===== src/rtl/ram_dma_defs.sv =====
// Shared definitions for the RAM copy/fill engine: FSM encodings, mode values
// and default bus widths.
package ram_dma_defs;

  localparam int DEF_AW = 14;
  localparam int DEF_DW = 16;

  localparam logic [1:0] ST_IDLE = 2'd0;
  localparam logic [1:0] ST_RD   = 2'd1;
  localparam logic [1:0] ST_WR   = 2'd2;
  localparam logic [1:0] ST_FIN  = 2'd3;

  localparam logic MODE_COPY = 1'b0;
  localparam logic MODE_FILL = 1'b1;

endpackage


===== src/rtl/ram_copy_engine.sv =====
// Bus initiator that copies or fills blocks of RAM words through a single-port
// RAM interface, with a start/busy/done handshake.
module ram_copy_engine
  import ram_dma_defs::*;
#(
  parameter int AW = DEF_AW,
  parameter int DW = DEF_DW
) (
  input  logic          clk,
  input  logic          rst_n,
  input  logic          start,
  input  logic          mode,
  input  logic [AW-1:0] src,
  input  logic [AW-1:0] dst,
  input  logic [AW:0]   len,
  input  logic [DW-1:0] pattern,
  output logic          busy,
  output logic          done,
  output logic [DW-1:0] ram_in,
  output logic          ram_load,
  output logic [AW-1:0] ram_address,
  input  logic [DW-1:0] ram_out
);

  logic [1:0]    state_reg, state_next;
  logic          mode_reg, mode_next;
  logic [AW-1:0] src_reg, src_next;
  logic [AW-1:0] dst_reg, dst_next;
  logic [AW:0]   len_reg, len_next;
  logic [AW:0]   idx_reg, idx_next;
  logic [AW-1:0] addr_reg, addr_next;
  // data_reg is both the copy buffer and the write-data register; in fill mode
  // it is loaded with the pattern once and held.
  logic [DW-1:0] data_reg, data_next;

  logic [AW:0]   idx_inc;
  logic          last_word;

  assign idx_inc   = idx_reg + {{AW{1'b0}}, 1'b1};
  assign last_word = (idx_inc == len_reg);

  always_comb begin
    state_next = state_reg;
    mode_next  = mode_reg;
    src_next   = src_reg;
    dst_next   = dst_reg;
    len_next   = len_reg;
    idx_next   = idx_reg;
    addr_next  = addr_reg;
    data_next  = data_reg;
    case (state_reg)
      ST_IDLE: begin
        if (start) begin
          mode_next = mode;
          src_next  = src;
          dst_next  = dst;
          len_next  = len;
          idx_next  = '0;
          if (len == '0) begin
            state_next = ST_FIN;
          end else if (mode == MODE_COPY) begin
            state_next = ST_RD;
            addr_next  = src;
          end else begin
            state_next = ST_WR;
            addr_next  = dst;
            data_next  = pattern;
          end
        end
      end
      ST_RD: begin
        data_next  = ram_out;
        addr_next  = dst_reg + idx_reg[AW-1:0];
        state_next = ST_WR;
      end
      ST_WR: begin
        idx_next = idx_inc;
        if (last_word) begin
          state_next = ST_FIN;
        end else if (mode_reg == MODE_COPY) begin
          state_next = ST_RD;
          addr_next  = src_reg + idx_inc[AW-1:0];
        end else begin
          addr_next  = dst_reg + idx_inc[AW-1:0];
        end
      end
      ST_FIN: begin
        state_next = ST_IDLE;
      end
      default: begin
        state_next = ST_IDLE;
      end
    endcase
  end

  always_ff @(posedge clk or negedge rst_n) begin
    if (!rst_n) begin
      state_reg <= ST_IDLE;
      mode_reg  <= MODE_COPY;
      src_reg   <= '0;
      dst_reg   <= '0;
      len_reg   <= '0;
      idx_reg   <= '0;
      addr_reg  <= '0;
      data_reg  <= '0;
    end else begin
      state_reg <= state_next;
      mode_reg  <= mode_next;
      src_reg   <= src_next;
      dst_reg   <= dst_next;
      len_reg   <= len_next;
      idx_reg   <= idx_next;
      addr_reg  <= addr_next;
      data_reg  <= data_next;
    end
  end

  // Outputs decode only registered state, so reset drops them without a clock.
  assign busy        = (state_reg == ST_RD) || (state_reg == ST_WR);
  assign done        = (state_reg == ST_FIN);
  assign ram_load    = (state_reg == ST_WR);
  assign ram_address = addr_reg;
  assign ram_in      = data_reg;

endmodule

===== config.mk =====
export PLATFORM = asap7
export DESIGN_NAME = ram_copy_engine
export DESIGN_NICKNAME = d
export VERILOG_FILES = /design/src/rtl/ram_dma_defs.sv /design/src/rtl/ram_copy_engine.sv
export SDC_FILE = /design/constraint.sdc
export NUM_CORES = 1
export LEC_CHECK = 0
export BUFFER_PORTS_ARGS = -buffer_cell BUFx4_ASAP7_75t_R
export CAP_MARGIN = 20
export CORE_ASPECT_RATIO = 1.25
export CORE_MARGIN = 2
export CORE_UTILIZATION = 60
export CORNER = TC
export DETAILED_ROUTE_END_ITERATION = 8
export MAX_ROUTING_LAYER = M5
export PLACE_DENSITY = 0.84
export RECOVER_POWER = 25
export SYNTH_ARGS = -nofsm -noshare
export SYNTH_HDL_FRONTEND = slang
export SYNTH_SLANG_ARGS = --single-unit

===== constraint.sdc =====
# times in ps, capacitances in fF
create_clock -name clk -period 1560 [get_ports clk]
set_input_delay 156 -clock clk [delete_from_list [all_inputs] [get_ports clk]]
set_output_delay 156 -clock clk [all_outputs]
set_load 0.5 [all_outputs]

Word level (Yosys, flattened, before mapping)
Cells that the tools add are included.
{"block": "op_classes", "n_mux": 18, "addsub": 4, "n_reduce_logical": 11, "n_eq_ne": 9}
{"operator": "$mux W14", "n": 5}
{"operator": "$mux W16", "n": 3}
{"operator": "$add A14 B14 Y14", "n": 3}
{"operator": "$pmux W14 S3", "n": 1}
{"operator": "$pmux W16 S2", "n": 1}
{"operator": "$pmux W15 S2", "n": 1}
{"operator": "$add A15 B1 Y15 const B", "n": 1}
{"operator": "$eq A15 B15 Y1", "n": 1}
{"operator": "$logic_not A15 Y1", "n": 1}
{"operator": "$mux W15", "n": 1}
{"operator": "$mux W2", "n": 5}
{"operator": "$ne A2 B2 Y1 const B", "n": 4}
{"operator": "$pmux W2 S4", "n": 1}
{"operator": "$reduce_and A4 Y1", "n": 2}
{"operator": "$reduce_and A2 Y1", "n": 3}
{"operator": "$eq A2 B2 Y1 const B", "n": 2}
{"operator": "$reduce_bool A2 Y1", "n": 2}
{"operator": "$ne A3 B2 Y1 const B", "n": 1}
{"operator": "$reduce_bool A3 Y1", "n": 1}
{"operator": "$eq A2 B1 Y1 const B", "n": 1}
{"operator": "$logic_not A2 Y1", "n": 1}
{"operator": "$logic_or A1 B1 Y1", "n": 1}
{"block": "word_totals", "out_inout_bits": 33, "in_bits": 79, "register_bits": 91}

Logic depth before layout (Yosys ltp)
Gate-level depths: netlist of the first run.
{"block": "logic_depth", "ltp_word": 5, "mapped_depth": 16}

Least setup slack after synthesis of the first run
No wires, ideal clock.
{"block": "synth_timing", "kind": "reg2reg", "start": "reg mode_reg", "end": "reg addr_reg[12], in the netlist ram_address[12]", "setup_ps": 19.0, "required_time_ps": 1541.0, "t_arrival_ps": 518.6, "path_slack_ps": 1022.4, "path_buffers": 1, "path_stages_with_launch": 17, "path_cell_list": "DFFASRHQNx1 > BUFx2 > AND2x2 > AO21x1 > NOR2x1 > FAx1 > FAx1 > INVx1 > FAx1 > AND2x2 > AO221x1 > OAI22x1 > AO222x2 > NAND2x1 > AO32x1 > OA211x2 > OA31x2"}
{"block": "synth_between", "elab_chain_cells": 3}
{"element": "from (decl)", "line": "ram_copy_engine.sv:26", "text": "logic mode_reg, mode_next;"}
{"element": "from (signal assigned)", "line": "ram_copy_engine.sv:108", "text": "mode_reg <= mode_next;"}
{"element": "$mux W14", "line": "ram_copy_engine.sv:80", "text": "end else if (mode_reg == MODE_COPY) begin"}
{"element": "$mux W14", "line": "ram_copy_engine.sv:78", "text": "if (last_word) begin"}
{"element": "$pmux W14 S3", "line": "ram_copy_engine.sv:51", "text": "case (state_reg)"}
{"element": "to (signal assigned)", "line": "ram_copy_engine.sv:113", "text": "addr_reg <= addr_next;"}
{"element": "to (decl)", "line": "ram_copy_engine.sv:31", "text": "logic [AW-1:0] addr_reg, addr_next;"}
No other way between the ends. The select of a mux whose other input is x is not followed.
A chain may end at the register's enable or synchronous reset.

Final worst setup path of the first run
{"block": "layout_timing", "start": "reg state_reg[0]", "end": "out busy"}
{"block": "layout_between", "elab_chain_cells": 2, "elab_cells_between_ends": 3, "cone_classes": "eq/ne: 2; reduce/logical: 1"}
{"element": "from (decl)", "line": "ram_copy_engine.sv:25", "text": "logic [1:0] state_reg, state_next;"}
{"element": "from (signal assigned)", "line": "ram_copy_engine.sv:107", "text": "state_reg <= state_next;"}
{"element": "$eq A2 B1 Y1 or $eq A2 B2 Y1 (tied branches)", "line": "ram_copy_engine.sv:119", "text": "assign busy = (state_reg == ST_RD) || (state_reg == ST_WR);"}
{"element": "$logic_or A1 B1 Y1 *", "line": "ram_copy_engine.sv:119"}
{"element": "to (decl)", "line": "ram_copy_engine.sv:17", "text": "output logic busy,"}
Every way passes the cells marked *; elsewhere a longest branch is shown, timed or not.

==> results by group, run 1 <==
Timing
  • Relative slew slack: 3.57%
  • Max Clock Skew: 5.24 ps
  • Tightest Pin Transition: 309 ps
  • Final worst slack: 890 ps
  • Hold Slack: 63.4 ps
  • Setup_tns: 0 ps
  • Setup Viol. Count Final: 0
  • Final min period: 670 ps
  • Achievable Freq: 1490 MHz
  • Final hold vios: 0
  • Post-route clock period utilization: 42.9%
  • RSZ-0062 raised after global routing: no
  • Final Max Tran Viols: 0

Routing
  • Wire length per cell: 2.23 um
  • Drt drc: 0
  • 1st-pass router iterations: 4
  • Via count: 7923
  • Routed wl M3: 1.28 mm
  • Routed vias/inst: 7.38
  • Total Wirelength: 2.39 mm
  • Detail Route Antenna Nets: 0
  • M4 WL: 232 um
  • Wl on M2: 763 um
  • DR iter-0 viols: 211

CTS
  • Max Root-Sink Buffers: 2
  • Resized Gates After CTS: 0
  • CTS buffer count: 9
  • H-tree Lvls: 3
  • CTS tree: done
  • Clock Latency Late Sink: 68 ps
  • Clock root cell: BUFx4
  • Setup Fix Bufs, Post-CTS: 0
  • Clock transition at the registers of the reported paths: 26 ps
  • CTS Sinks: 91
  • # hold bufs at CTS: 0

Synth
  • Yosys warning total: 1
  • Simple-gate portion of the synthesized area: 20.4%
  • Synth top cells by count: AO21x1 (145), DFFASRHQNx1 (91), INVx1 (61)
  • Area leader, netlist: DFFASRHQNx1
  • Synth area leaders: DFFASRHQNx1 (33%), AO21x1 (12%), XNOR2x2 (6.2%)
  • Ys async rst share: 100%
  • Syn avg cell area: 0.131 um2
  • Yosys reg bits: 91
  • Compound-cell area share of the yosys netlist: 28.3%
  • XOR/XNOR Fraction of Synth Area: 9.27%
  • Top cell type's share of synthesized area: 32.6%
  • Post-Syn Instances: 806
  • Most common cell in the synthesized netlist: AO21x1
  • Unique masters post-synth: 41
  • Mapped Area: 106 um2
  • Adder-cell share of the synthesized area: 2.51%
  • Post-synthesis sequential area ratio: 32.6%
  • Largest family of logic cells by synthesized area: compound AO/OA/AOI/OAI gates
  • Main flop type after synthesis: DFFASRHQNx1

Final layout
  • Ant diodes: 0
  • Filler cell count: 940
  • Synthesis-to-layout area growth: 14.9%
  • Number of flip-flops in the largest register: 16
  • Nets@finish: 1045
  • Final non-filler cell total: 1074
  • Fraction of final layout cells with drive strength greater than 1: 36.9%

Power and ir drop
  • Overall power: 540 uW
  • Pwr dens: 4440 nW/um2
  • Lkg Pwr: 0.0875 uW
  • Worst vdd ir: 0.00123 V

Place
  • RePlAce Congestion: 0.681
  • Placed cells: 1059
  • Detail Placement HPWL: 1.88 mm
  • Buffers on Ports: 111
  • Place WS: 925 ps

Die
  • Die H: 18.8 um
  • CORE AREA: 172 um2
  • Top Ports: 112
  • Initial core utilization: 61.6%
  • Rows: 54
  • Die area: 299 um2
  • Die width: 15.9 um

Worst setup path
  • CP Cell Sequence: INVx1 > NAND2x1 > AND2x2 > INVx1 > BUFx4
  • Worst flop-to-flop path startpoint: mode_reg
  • Worst Setup End Kind: output port
  • CP startpoint kind: flop
  • R2R Path End: ram_address[12]
  • CP dominant cell by count: INVx1
  • Critical path type: flop to output port
  • Worst path required time: 1404 ps
  • Flop-to-flop setup slack: 909 ps
  • CP startpoint: state_reg[0]
  • Critical path fanouts, max: 21
  • Worst path max stage delay: 118 ps
  • Worst path slowest cell: NAND2x1
  • Worst reg2reg path depth: 15
  • Worst setup path end: busy
  • WP data arrival: 514 ps

GRT
  • Grt ovf: 0
  • First-pass GRT wire length: 3.65 mm
  • Largest net degree at the start of global routing: 89
  • Number of global-route vias before repair: 7124
  • GRT Total Usage: 12.4%

Outcome
  • Status: complete, no violations

Min path
  • Min-delay worst type: flop to flop

Job
  • Max-cap violations: 0
==> power by group <==
group / switching (uW) / internal [uW]
clock network: 23.5 / 16.3
logic: 161 / 192
registers: 35.8 / 111
==> critical path, delay by kind of cell (launching register included) <==
kind                   cells  cell delay [ps]
AND/OR/NAND/NOR            2              177
buffers and inverters      3              148
flip-flops                 1              110
==> cells in the final DEF, fill, tap and decap left out, drive strengths merged, types with 11 or more instances in the layout <==
master       n
NAND2       24
OR3         16
BUF        127
XOR2        19
OA21        51
INV         64
OAI21       13
OAI22       11
AO21       145
DFFASRHQN   91
XNOR2       42
AND3        35
OR2         19
OA211       11
TIEHI       91
AND2        55
NOR2        55
MAJ         14
==> worst min-delay path by stage <==
stage | endpoint | from | cells after the start
5_1_grt | ram_address[10] | ram_address[10] | 1
6_report | ram_address[10] | ram_address[10] | 1
2_1_floorplan | ram_address[10] | ram_address[10] | 1
4_1_cts | ram_address[10] | ram_address[10] | 1
3_5_place_dp | ram_address[10] | ram_address[10] | 1
3_3_place_gp | ram_address[10] | ram_address[10] | 1
==> metrics by stage <==
| step | util [%] | instance area [um2] |
|---|---|---|
| final | 70.8 | 122 |
| after global routing | 70.8 | 122 |
| after CTS | 70.8 | 122 |
| after detailed placement | 69.9 | 120 |
| after global placement | 69.9 | 120 |
| after floorplan | - | 110 |
==> final cells by class <==
cell class              instances  area (um2)  share of cell area (%)
flip-flops and latches         91        34.5                    28.4
repair buffers                115        11.7                    9.62
multi-input cells             593        63.9                    52.6
clock inverters                 3       0.277                   0.228
well taps                     108        3.15                    2.59
clock buffers                  12        1.34                    1.10
tie cells                      91        3.98                    3.28
inverters                      61        2.67                    2.20
==> per-layer routing <==
| layer | share of wire, % | global-route usage (%) | up-vias |
|---|---|---|---|
| M3 | 53 | 21.0 | 508 |
| M2 | 32 | 19.2 | 4330 |
| M1 | - | - | 2998 |
| M4 | 9.7 | 2.21 | 87 |
| M6 | 0 | - | 0 |
| M5 | 4.9 | 3.37 | 0 |
| M7 | 0 | - | - |
==> cell families after synthesis <==
kind of cell,count (synthesis)
buffers and inverters,121
adders and majority gates,18
and+or+nand+nor,233
xor gates and xnor gates,61
AOI/OAI and AO/OA,281
DFF,91
other,1
Note: power is estimated with default switching activity, not from simulation.
==> inputs of run 2 (changes only) <==
--- a/config.mk
+++ b/config.mk
@@ -9,11 +9,11 @@
 export CAP_MARGIN = 20
 export CORE_ASPECT_RATIO = 1.25
 export CORE_MARGIN = 2
-export CORE_UTILIZATION = 60
+export CORE_UTILIZATION = 53
 export CORNER = TC
 export DETAILED_ROUTE_END_ITERATION = 8
 export MAX_ROUTING_LAYER = M5
-export PLACE_DENSITY = 0.84
+export PLACE_DENSITY = 0.79
 export RECOVER_POWER = 25
 export SYNTH_ARGS = -nofsm -noshare
 export SYNTH_HDL_FRONTEND = slang
==> constraint.sdc (replaced) <==
# times in ps, capacitances in fF
create_clock -name clk -period 603 [get_ports clk]
set_input_delay 60.3 -clock clk [delete_from_list [all_inputs] [get_ports clk]]
set_output_delay 60.3 -clock clk [all_outputs]
set_load 0.5 [all_outputs]
==> run 2 against run 1 <==
  * The run now ends with max-slew violations unresolved
  * First-iteration DRC count up 6.2%
  * Wire length increased by 1.0%
  * Cell area up 1.8%
  * Clock-buffer cell count is 2 lower
  * Worst setup slack got worse by 820 ps
  * Flip-flop and latch count unchanged
  * Sequential power up 150%
  * Total power rose to 2.6 times the previous value
  * Largest cell class unchanged
==> results by group, run 2 (same netlist as run 1, synthesis figures left out) <==
Power and ir drop
  • Worst vdd ir: 0.00298 V (was 0.00123 V)
  • Switching share of total power: 41.2% (was 40.9%)
  • Lkg Pwr: 0.0905 uW (was 0.0875 uW)
  • Clock power frac: 7.3% (was 7.4%)
  • Pwr dens: 11400 nW/um2 (was 4440 nW/um2)
  • Combinational power share: 66.6% (was 65.4%)
  • Overall power: 1400 uW (was 540 uW)
  • Sequential Power Share: 26.1% (was 27.2%)
  • Cell Int Power: 826 uW (was 319 uW)
  • Switch Pwr: 579 uW (was 221 uW)

Place
  • Buffers on Ports: 111 (unchanged)
  • Placed cell areas: 122 um2 (was 120 um2)
  • RePlAce Congestion: 0.643 (was 0.681)
  • Detail Placement HPWL: 1.92 mm (was 1.88 mm)

Worst setup path
  • CP startpoint: idx_reg[4] (was state_reg[0])
  • Worst Setup End Kind: flop (was output port)
  • Critical path fanouts, max: 13 (was 21)
  • Worst reg2reg path depth: 10 (was 15)
  • Worst path required time: 656 ps (was 1404 ps)
  • CP startpoint kind: flop (unchanged)
  • Worst setup path end: ram_address[13] (was busy)
  • Flop-to-flop setup slack: 69 ps (was 909 ps)
  • WP data arrival: 587 ps (was 514 ps)
  • Worst flop-to-flop path startpoint: idx_reg[4] (was mode_reg)
  • R2R Path End: ram_address[13] (was ram_address[12])
  • Critical path type: flop to flop (was flop to output port)

Outcome
  • Failing checks: max-slew violations
  • Status: complete, but fails checks (was complete, no violations)

Timing
  • Relative slew slack: -29.5% (was 3.57%)
  • Achievable Freq: 1870 MHz
  • Max Clock Skew: 5.38 ps (was 5.24 ps)
  • Post-route clock period utilization: 88.5%
  • Setup Viol. Count Final: 0 (unchanged)
  • Tightest Pin Transition: 415 ps (was 309 ps)
  • Hold Slack: 15.4 ps (was 63.4 ps)
  • Final Max Tran Viols: 92 (was 0)
  • Final hold vios: 0 (unchanged)
  • Final min period: 534 ps
  • Setup_tns: 0 ps (unchanged)
  • RSZ-0062 raised after global routing: no (unchanged)

GRT
  • Grt ovf: 0 (unchanged)
  • GRT Total Usage: 11.5% (was 12.4%)
  • Largest net degree at the start of global routing: 92 (was 89)
  • First-pass GRT wire length: 3.78 mm (was 3.65 mm)
  • Number of global-route vias before repair: 7335 (was 7124)

Routing
  • Drt drc: 0 (unchanged)
  • Routed vias/inst: 7.23 (was 7.38)
  • DR iter-0 viols: 224 (was 211)
  • 1st-pass router iterations: 4 (unchanged)
  • Wire length per cell: 2.20 um (was 2.23 um)
  • Total Wirelength: 2.42 mm (was 2.39 mm)
  • Detail Route Antenna Nets: 0 (unchanged)
  • Via count: 7942 (was 7923)

Final layout
  • Ant diodes: 0 (unchanged)
  • Most common cell after layout, fill and taps aside: AO21x1 (unchanged)
  • Commonest non-fill, non-tap cells in the layout: AO21x1 (145), BUFx4 (119), DFFASRHQNx1 (91), TIEHIx1 (91), INVx1 (61) (unchanged)
  • Fraction of final layout cells with drive strength greater than 1: 38.1% (was 36.9%)
  • Filler cell count: 1108 (was 940)
  • Synthesis-to-layout area growth: 16.9% (was 14.9%)
  • Nets@finish: 1063 (was 1045)
  • Number of flip-flops in the largest register: 16 (unchanged)
  • Post-route cell area: 124 um2 (was 122 um2)

CTS
  • CTS tree: done (unchanged)
  • Setup Fix Bufs, Post-CTS: 0 (unchanged)
  • Clock Latency Late Sink: 69 ps (was 68 ps)
  • CTS Sinks: 91 (unchanged)
  • Clock root cell: BUFx4 (unchanged)
  • Clock transition at the registers of the reported paths: 30 ps (was 26 ps)
  • CTS buffer count: 9 (unchanged)
  • H-tree Lvls: 3 (unchanged)
  • Max Root-Sink Buffers: 2 (unchanged)
  • Resized Gates After CTS: 0 (unchanged)
  • # hold bufs at CTS: 0 (unchanged)

Die
  • Die H: 19.8 um (was 18.8 um)
  • CORE AREA: 194 um2 (was 172 um2)
  • Top Ports: 112 (unchanged)
  • Initial core utilization: 54.6% (was 61.6%)
  • Die width: 16.6 um (was 15.9 um)
  • Rows: 57 (was 54)
  • Die area: 329 um2 (was 299 um2)

Job
  • Max-cap violations: 0 (unchanged)

Min path
  • Min-delay worst type: input port to flop (was flop to flop)
-- run 2: worst max-delay path: stages (launching register included) --
cell and delay [ps]:
DFFASRHQNx1 65, OR5x1 92, BUFx3 47, XNOR2x2 36, XNOR2x2 34, OAI21x1 12, OR5x1 46, OR5x1 78
NAND2x2 50, AO221x1 34, OA21x2 21
-- run 2: metal layers --
layer | routed length [um] | share of wire (%) | global-route usage (%) | vias up
M1 | - | - | - | 3035
M2 | 807 | 33 | 17.9 | 4386
M7 | 0 | 0 | - | -
M6 | 0 | 0 | - | 0
M3 | 1290 | 53 | 20.0 | 439
M4 | 196 | 8.1 | 1.60 | 82
M5 | 122 | 5.0 | 3.25 | 0
-- run 2: worst min-delay path by stage --
stage / start / to / cells past startpoint
6_report: dst[11] / dst_reg[11] / 2
5_1_grt: dst[8] / dst_reg[8] / 2
4_1_cts: dst[11] / dst_reg[11] / 2
3_5_place_dp: ram_address[10] / ram_address[10] / 1
3_3_place_gp: ram_address[10] / ram_address[10] / 1
2_1_floorplan: rst_n / dst_reg[0] / 0
-- run 2: layout make-up --
class	instances	area, um2	area share, %
Tap cell	114	3.32	2.69
Multi-Input combinational cell	593	63.9	51.7
Clock buffer	10	0.991	0.802
Clock inverter	6	0.991	0.802
Tie cell	91	3.98	3.22
Inverter	61	2.67	2.16
Timing Repair Buffer	133	13.3	10.7
Sequential cell	91	34.5	27.9
-- run 2: power by group through the flow --
stage                     logic, uW  registers (uW)  clock network [uW]
after global routing            978             372                 108
after floorplan                 815             342                   0
after detailed placement        932             372                   0
final                           936             367                 102
after global placement          926             371                   0
after CTS                       935             367                 103
-- run 2: stage by stage --
stage	setup slack, ps	util [%]	instances
finish	69.2	63.9	1099
global route	51.4	63.9	1099
CTS	69.4	63.9	1099
detailed placement	74.2	62.8	1083
global placement	78.2	62.8	1083
floorplan	65.4	-	896
==> inputs of run 3 (changes only) <==
--- a/config.mk
+++ b/config.mk
@@ -5,6 +5,7 @@
 export SDC_FILE = /design/constraint.sdc
 export NUM_CORES = 1
 export LEC_CHECK = 0
+export ABC_AREA = 1
 export BUFFER_PORTS_ARGS = -buffer_cell BUFx4_ASAP7_75t_R
 export CAP_MARGIN = 20
 export CORE_ASPECT_RATIO = 1.25
==> run 3 against run 2 <==
  * The run still ends with max-slew violations unresolved
  * Global-route usage decreased by 0.18 points
  * Sequential power shrank 5%
  * Wire length decreased by 2.1%
  * Worst setup slack improved by 27 ps
  * Die area up 0.21%
  * Flip-flop and latch count did not move
  * Critical path depth increased by 4
  * Combinational power down 15%
  * Critical path type unchanged
  * Clock-buffer cell count up 2
  * Maximum frequency is 5.4% higher
==> results by group, run 3 <==
Timing
  • Final hold vios: 0 (unchanged)
  • Final Max Tran Viols: 92 (unchanged)
  • Relative slew slack: -46.8% (was -29.5%)
  • Final min period: 507 ps (was 534 ps)
  • Tightest Pin Transition: 470 ps (was 415 ps)
  • Hold Slack: 15.2 ps (was 15.4 ps)
  • Setup_tns: 0 ps (unchanged)
  • Setup Viol. Count Final: 0 (unchanged)
  • Max Clock Skew: 6.15 ps (was 5.38 ps)
  • Post-route clock period utilization: 84.0% (was 88.5%)
  • Final worst slack: 96.4 ps (was 69.2 ps)
  • Achievable Freq: 1970 MHz (was 1870 MHz)
  • RSZ-0062 raised after global routing: no (unchanged)

GRT
  • Grt ovf: 0 (unchanged)
  • GRT Total Usage: 11.4% (was 11.5%)
  • Number of global-route vias before repair: 7230 (was 7335)
  • First-pass GRT wire length: 3.72 mm (was 3.78 mm)
  • Largest net degree at the start of global routing: 92 (unchanged)

Synth
  • Most common cell in the synthesized netlist: INVx1 (was AO21x1)
  • Syn avg cell area: 0.123 um2 (was 0.131 um2)
  • Ys async rst share: 100% (unchanged)
  • Yosys warning total: 1 (unchanged)
  • Top cell type's share of synthesized area: 32.5% (was 32.6%)
  • Post-Syn Instances: 864 (was 806)
  • Unique masters post-synth: 34 (was 41)
  • Synth top cells by count: INVx1 (128), AO21x1 (111), NOR2x1 (96) (was AO21x1 (145), DFFASRHQNx1 (91), INVx1 (61))
  • Yosys reg bits: 91 (unchanged)
  • Mapped Area: 106 um2 (about the same)
  • Main flop type after synthesis: DFFASRHQNx1 (unchanged)
  • Area leader, netlist: DFFASRHQNx1 (unchanged)
  • Post-synthesis sequential area ratio: 32.5% (was 32.6%)
  • Synth area leaders: DFFASRHQNx1 (33%), AO21x1 (9.2%), NOR2x1 (7.9%) (was DFFASRHQNx1 (33%), AO21x1 (12%), XNOR2x2 (6.2%))

Routing
  • Total Wirelength: 2.37 mm (was 2.42 mm)
  • Routed vias/inst: 6.72 (was 7.23)
  • Via count: 7810 (was 7942)
  • Wire length per cell: 2.04 um (was 2.20 um)
  • 1st-pass router iterations: 4 (unchanged)
  • DR iter-0 viols: 202 (was 224)
  • Detail Route Antenna Nets: 0 (unchanged)
  • Drt drc: 0 (unchanged)

Worst setup path
  • Worst path required time: 653 ps (was 656 ps)
  • WP data arrival: 556 ps (was 587 ps)
  • Worst path bufs/invs: 1 (unchanged)
  • Worst path slowest cell: DFFASRHQNx1 (was OR5x1)
  • CP top delay family: simple AND/OR/NAND/NOR gates (unchanged)
  • Worst path max stage delay: 88 ps (was 92 ps)
  • Critical path fanouts, max: 28 (was 13)
  • CP Cell Sequence: NOR2x2 > NAND2x2 > NOR2x2 > NAND2x2 > OAI21x1 > NAND2x2 > NOR2x1 > OAI21x1 > NOR2x1 > NAND2x1 > OAI21x1 > BUFx3 > NAND2x1 > OA21x2 (was OR5x1 > BUFx3 > XNOR2x2 > XNOR2x2 > OAI21x1 > OR5x1 > OR5x1 > NAND2x2 > AO221x1 > OA21x2)
  • CP startpoint kind: flop (unchanged)
  • Critical path type: flop to flop (unchanged)
  • Worst Setup End Kind: flop (unchanged)

Place
  • Place WS: 109 ps (was 74.2 ps)
  • RePlAce Congestion: 0.660 (was 0.643)
  • Detail Placement HPWL: 1.90 mm (was 1.92 mm)
  • Placed cells: 1146 (was 1083)
  • Buffers on Ports: 111 (unchanged)

Final layout
  • Nets@finish: 1126 (was 1063)
  • Number of flip-flops in the largest register: 16 (unchanged)
  • Ant diodes: 0 (unchanged)
  • Most common cell after layout, fill and taps aside: INVx1 (was AO21x1)
  • Fraction of final layout cells with drive strength greater than 1: 23.7% (was 38.1%)
  • Commonest non-fill, non-tap cells in the layout: INVx1 (128), BUFx4 (119), AO21x1 (111) (was AO21x1 (145), BUFx4 (119), DFFASRHQNx1 (91), TIEHIx1 (91), INVx1 (61))
  • Synthesis-to-layout area growth: 17.1% (was 16.9%)
  • Final non-filler cell total: 1162 (was 1099)

CTS
  • # hold bufs at CTS: 0 (unchanged)
  • H-tree Lvls: 3 (unchanged)
  • CTS tree: done (unchanged)
  • CTS buffer count: 9 (unchanged)
  • Setup Fix Bufs, Post-CTS: 0 (unchanged)
  • CTS Sinks: 91 (unchanged)
  • Clock root cell: BUFx4 (unchanged)
  • Clock Latency Late Sink: 69 ps (about the same)
  • Max Root-Sink Buffers: 2 (unchanged)
  • Clock transition at the registers of the reported paths: 30 ps (about the same)
  • Resized Gates After CTS: 0 (unchanged)

Die
  • CORE AREA: 194 um2 (unchanged)
  • Initial core utilization: 54.8% (was 54.6%)
  • Die area: 330 um2 (was 329 um2)
  • Rows: 57 (unchanged)
  • Die H: 19.8 um (about the same)
  • Top Ports: 112 (unchanged)
  • Die width: 16.7 um (was 16.6 um)

Min path
  • Min-delay worst type: input port to flop (unchanged)

Outcome
  • Status: complete, but fails checks (unchanged)
  • Failing checks: max-slew violations (unchanged)

Power and ir drop
  • Worst vdd ir: 0.00332 V (was 0.00298 V)
  • Overall power: 1260 uW (was 1400 uW)
  • Pwr dens: 10100 nW/um2 (was 11400 nW/um2)
  • Lkg Pwr: 0.0871 uW (was 0.0905 uW)

Job
  • Max-cap violations: 0 (unchanged)
==> run 3: cell types whose count changed in the layout (fill, tap and decap cells not counted), moves of 32 or more <==
cell,change
NOR2x1,+41
INVx1,+67
AOI21x1,+32
OA21x2,-34
OAI21x1,+39
XNOR2x2,-32
AO21x1,-34
NAND2x1,+64
==> run 3: area by class of cell <==
type | count | area, um2
repair buffers | 118 | 12.0
flip-flops and latches | 91 | 34.5
well taps | 114 | 3.32
tie cells | 91 | 3.98
multi-input cells | 604 | 62.8
fillers | 1076 | 69.5
clock inverters | 4 | 0.569
clock buffers | 12 | 1.40
inverters | 128 | 5.60
==> run 3: logic make-up after synthesis <==
family | synth area share [%]
AO/OA/AOI/OAI | 24.8
XOR/XNOR | 6.06
adder cells (fa/ha/maj) | 0.894
buffers and inverters | 8.22
flip-flops | 32.5
other | 0.0412
AND/OR/NAND/NOR | 27.4
==> run 3: metal layers <==
metal	global-route usage [%]	wire [um]	up-vias
M7	-	0	-
M6	-	0	0
M5	2.46	69	0
M4	2.08	249	41
M3	17.2	1120	460
M2	20.7	932	4247
M1	-	-	3062
==> run 3: stage by stage <==
| stage | area (um2) | utilization (%) |
|---|---|---|
| floorplan | 110 | - |
| global placement | 122 | 63.1 |
| detailed placement | 122 | 63.1 |
| CTS | 124 | 64.1 |
| global route | 124 | 64.1 |
| finish | 124 | 64.1 |
==> run 3: final timing paths <==
kind	start	endpoint	slack [ps]	cells after the start
setup / recovery	idx_reg[0]	ram_address[3]	96	14
hold / removal	dst[4]	dst_reg[4]	15	2
setup reg to reg	idx_reg[0]	ram_address[3]	96	14
hold reg to reg	ram_in[3]	ram_in[3]	69	2
max in group asynchronous	rst_n	ram_address[10]	428	1
min in group asynchronous	rst_n	len_reg[12]	55	1
==> run 3: power by group <==
part	switching, uW	internal, uW
registers	70.5	279
clock network	64.1	46.0
logic	420	376
==> run 3: worst register-to-register path, stage delays in order, from the launching register on <==
cell         delay [ps]
DFFASRHQNx1          88
NOR2x2               45
NAND2x2              39
NOR2x2               38
NAND2x2              31
OAI21x1              32
NAND2x2              28
NOR2x1               16
OAI21x1              16
NOR2x1               17
NAND2x1              21
OAI21x1              12
BUFx3                45
NAND2x1              36
OA21x2               24
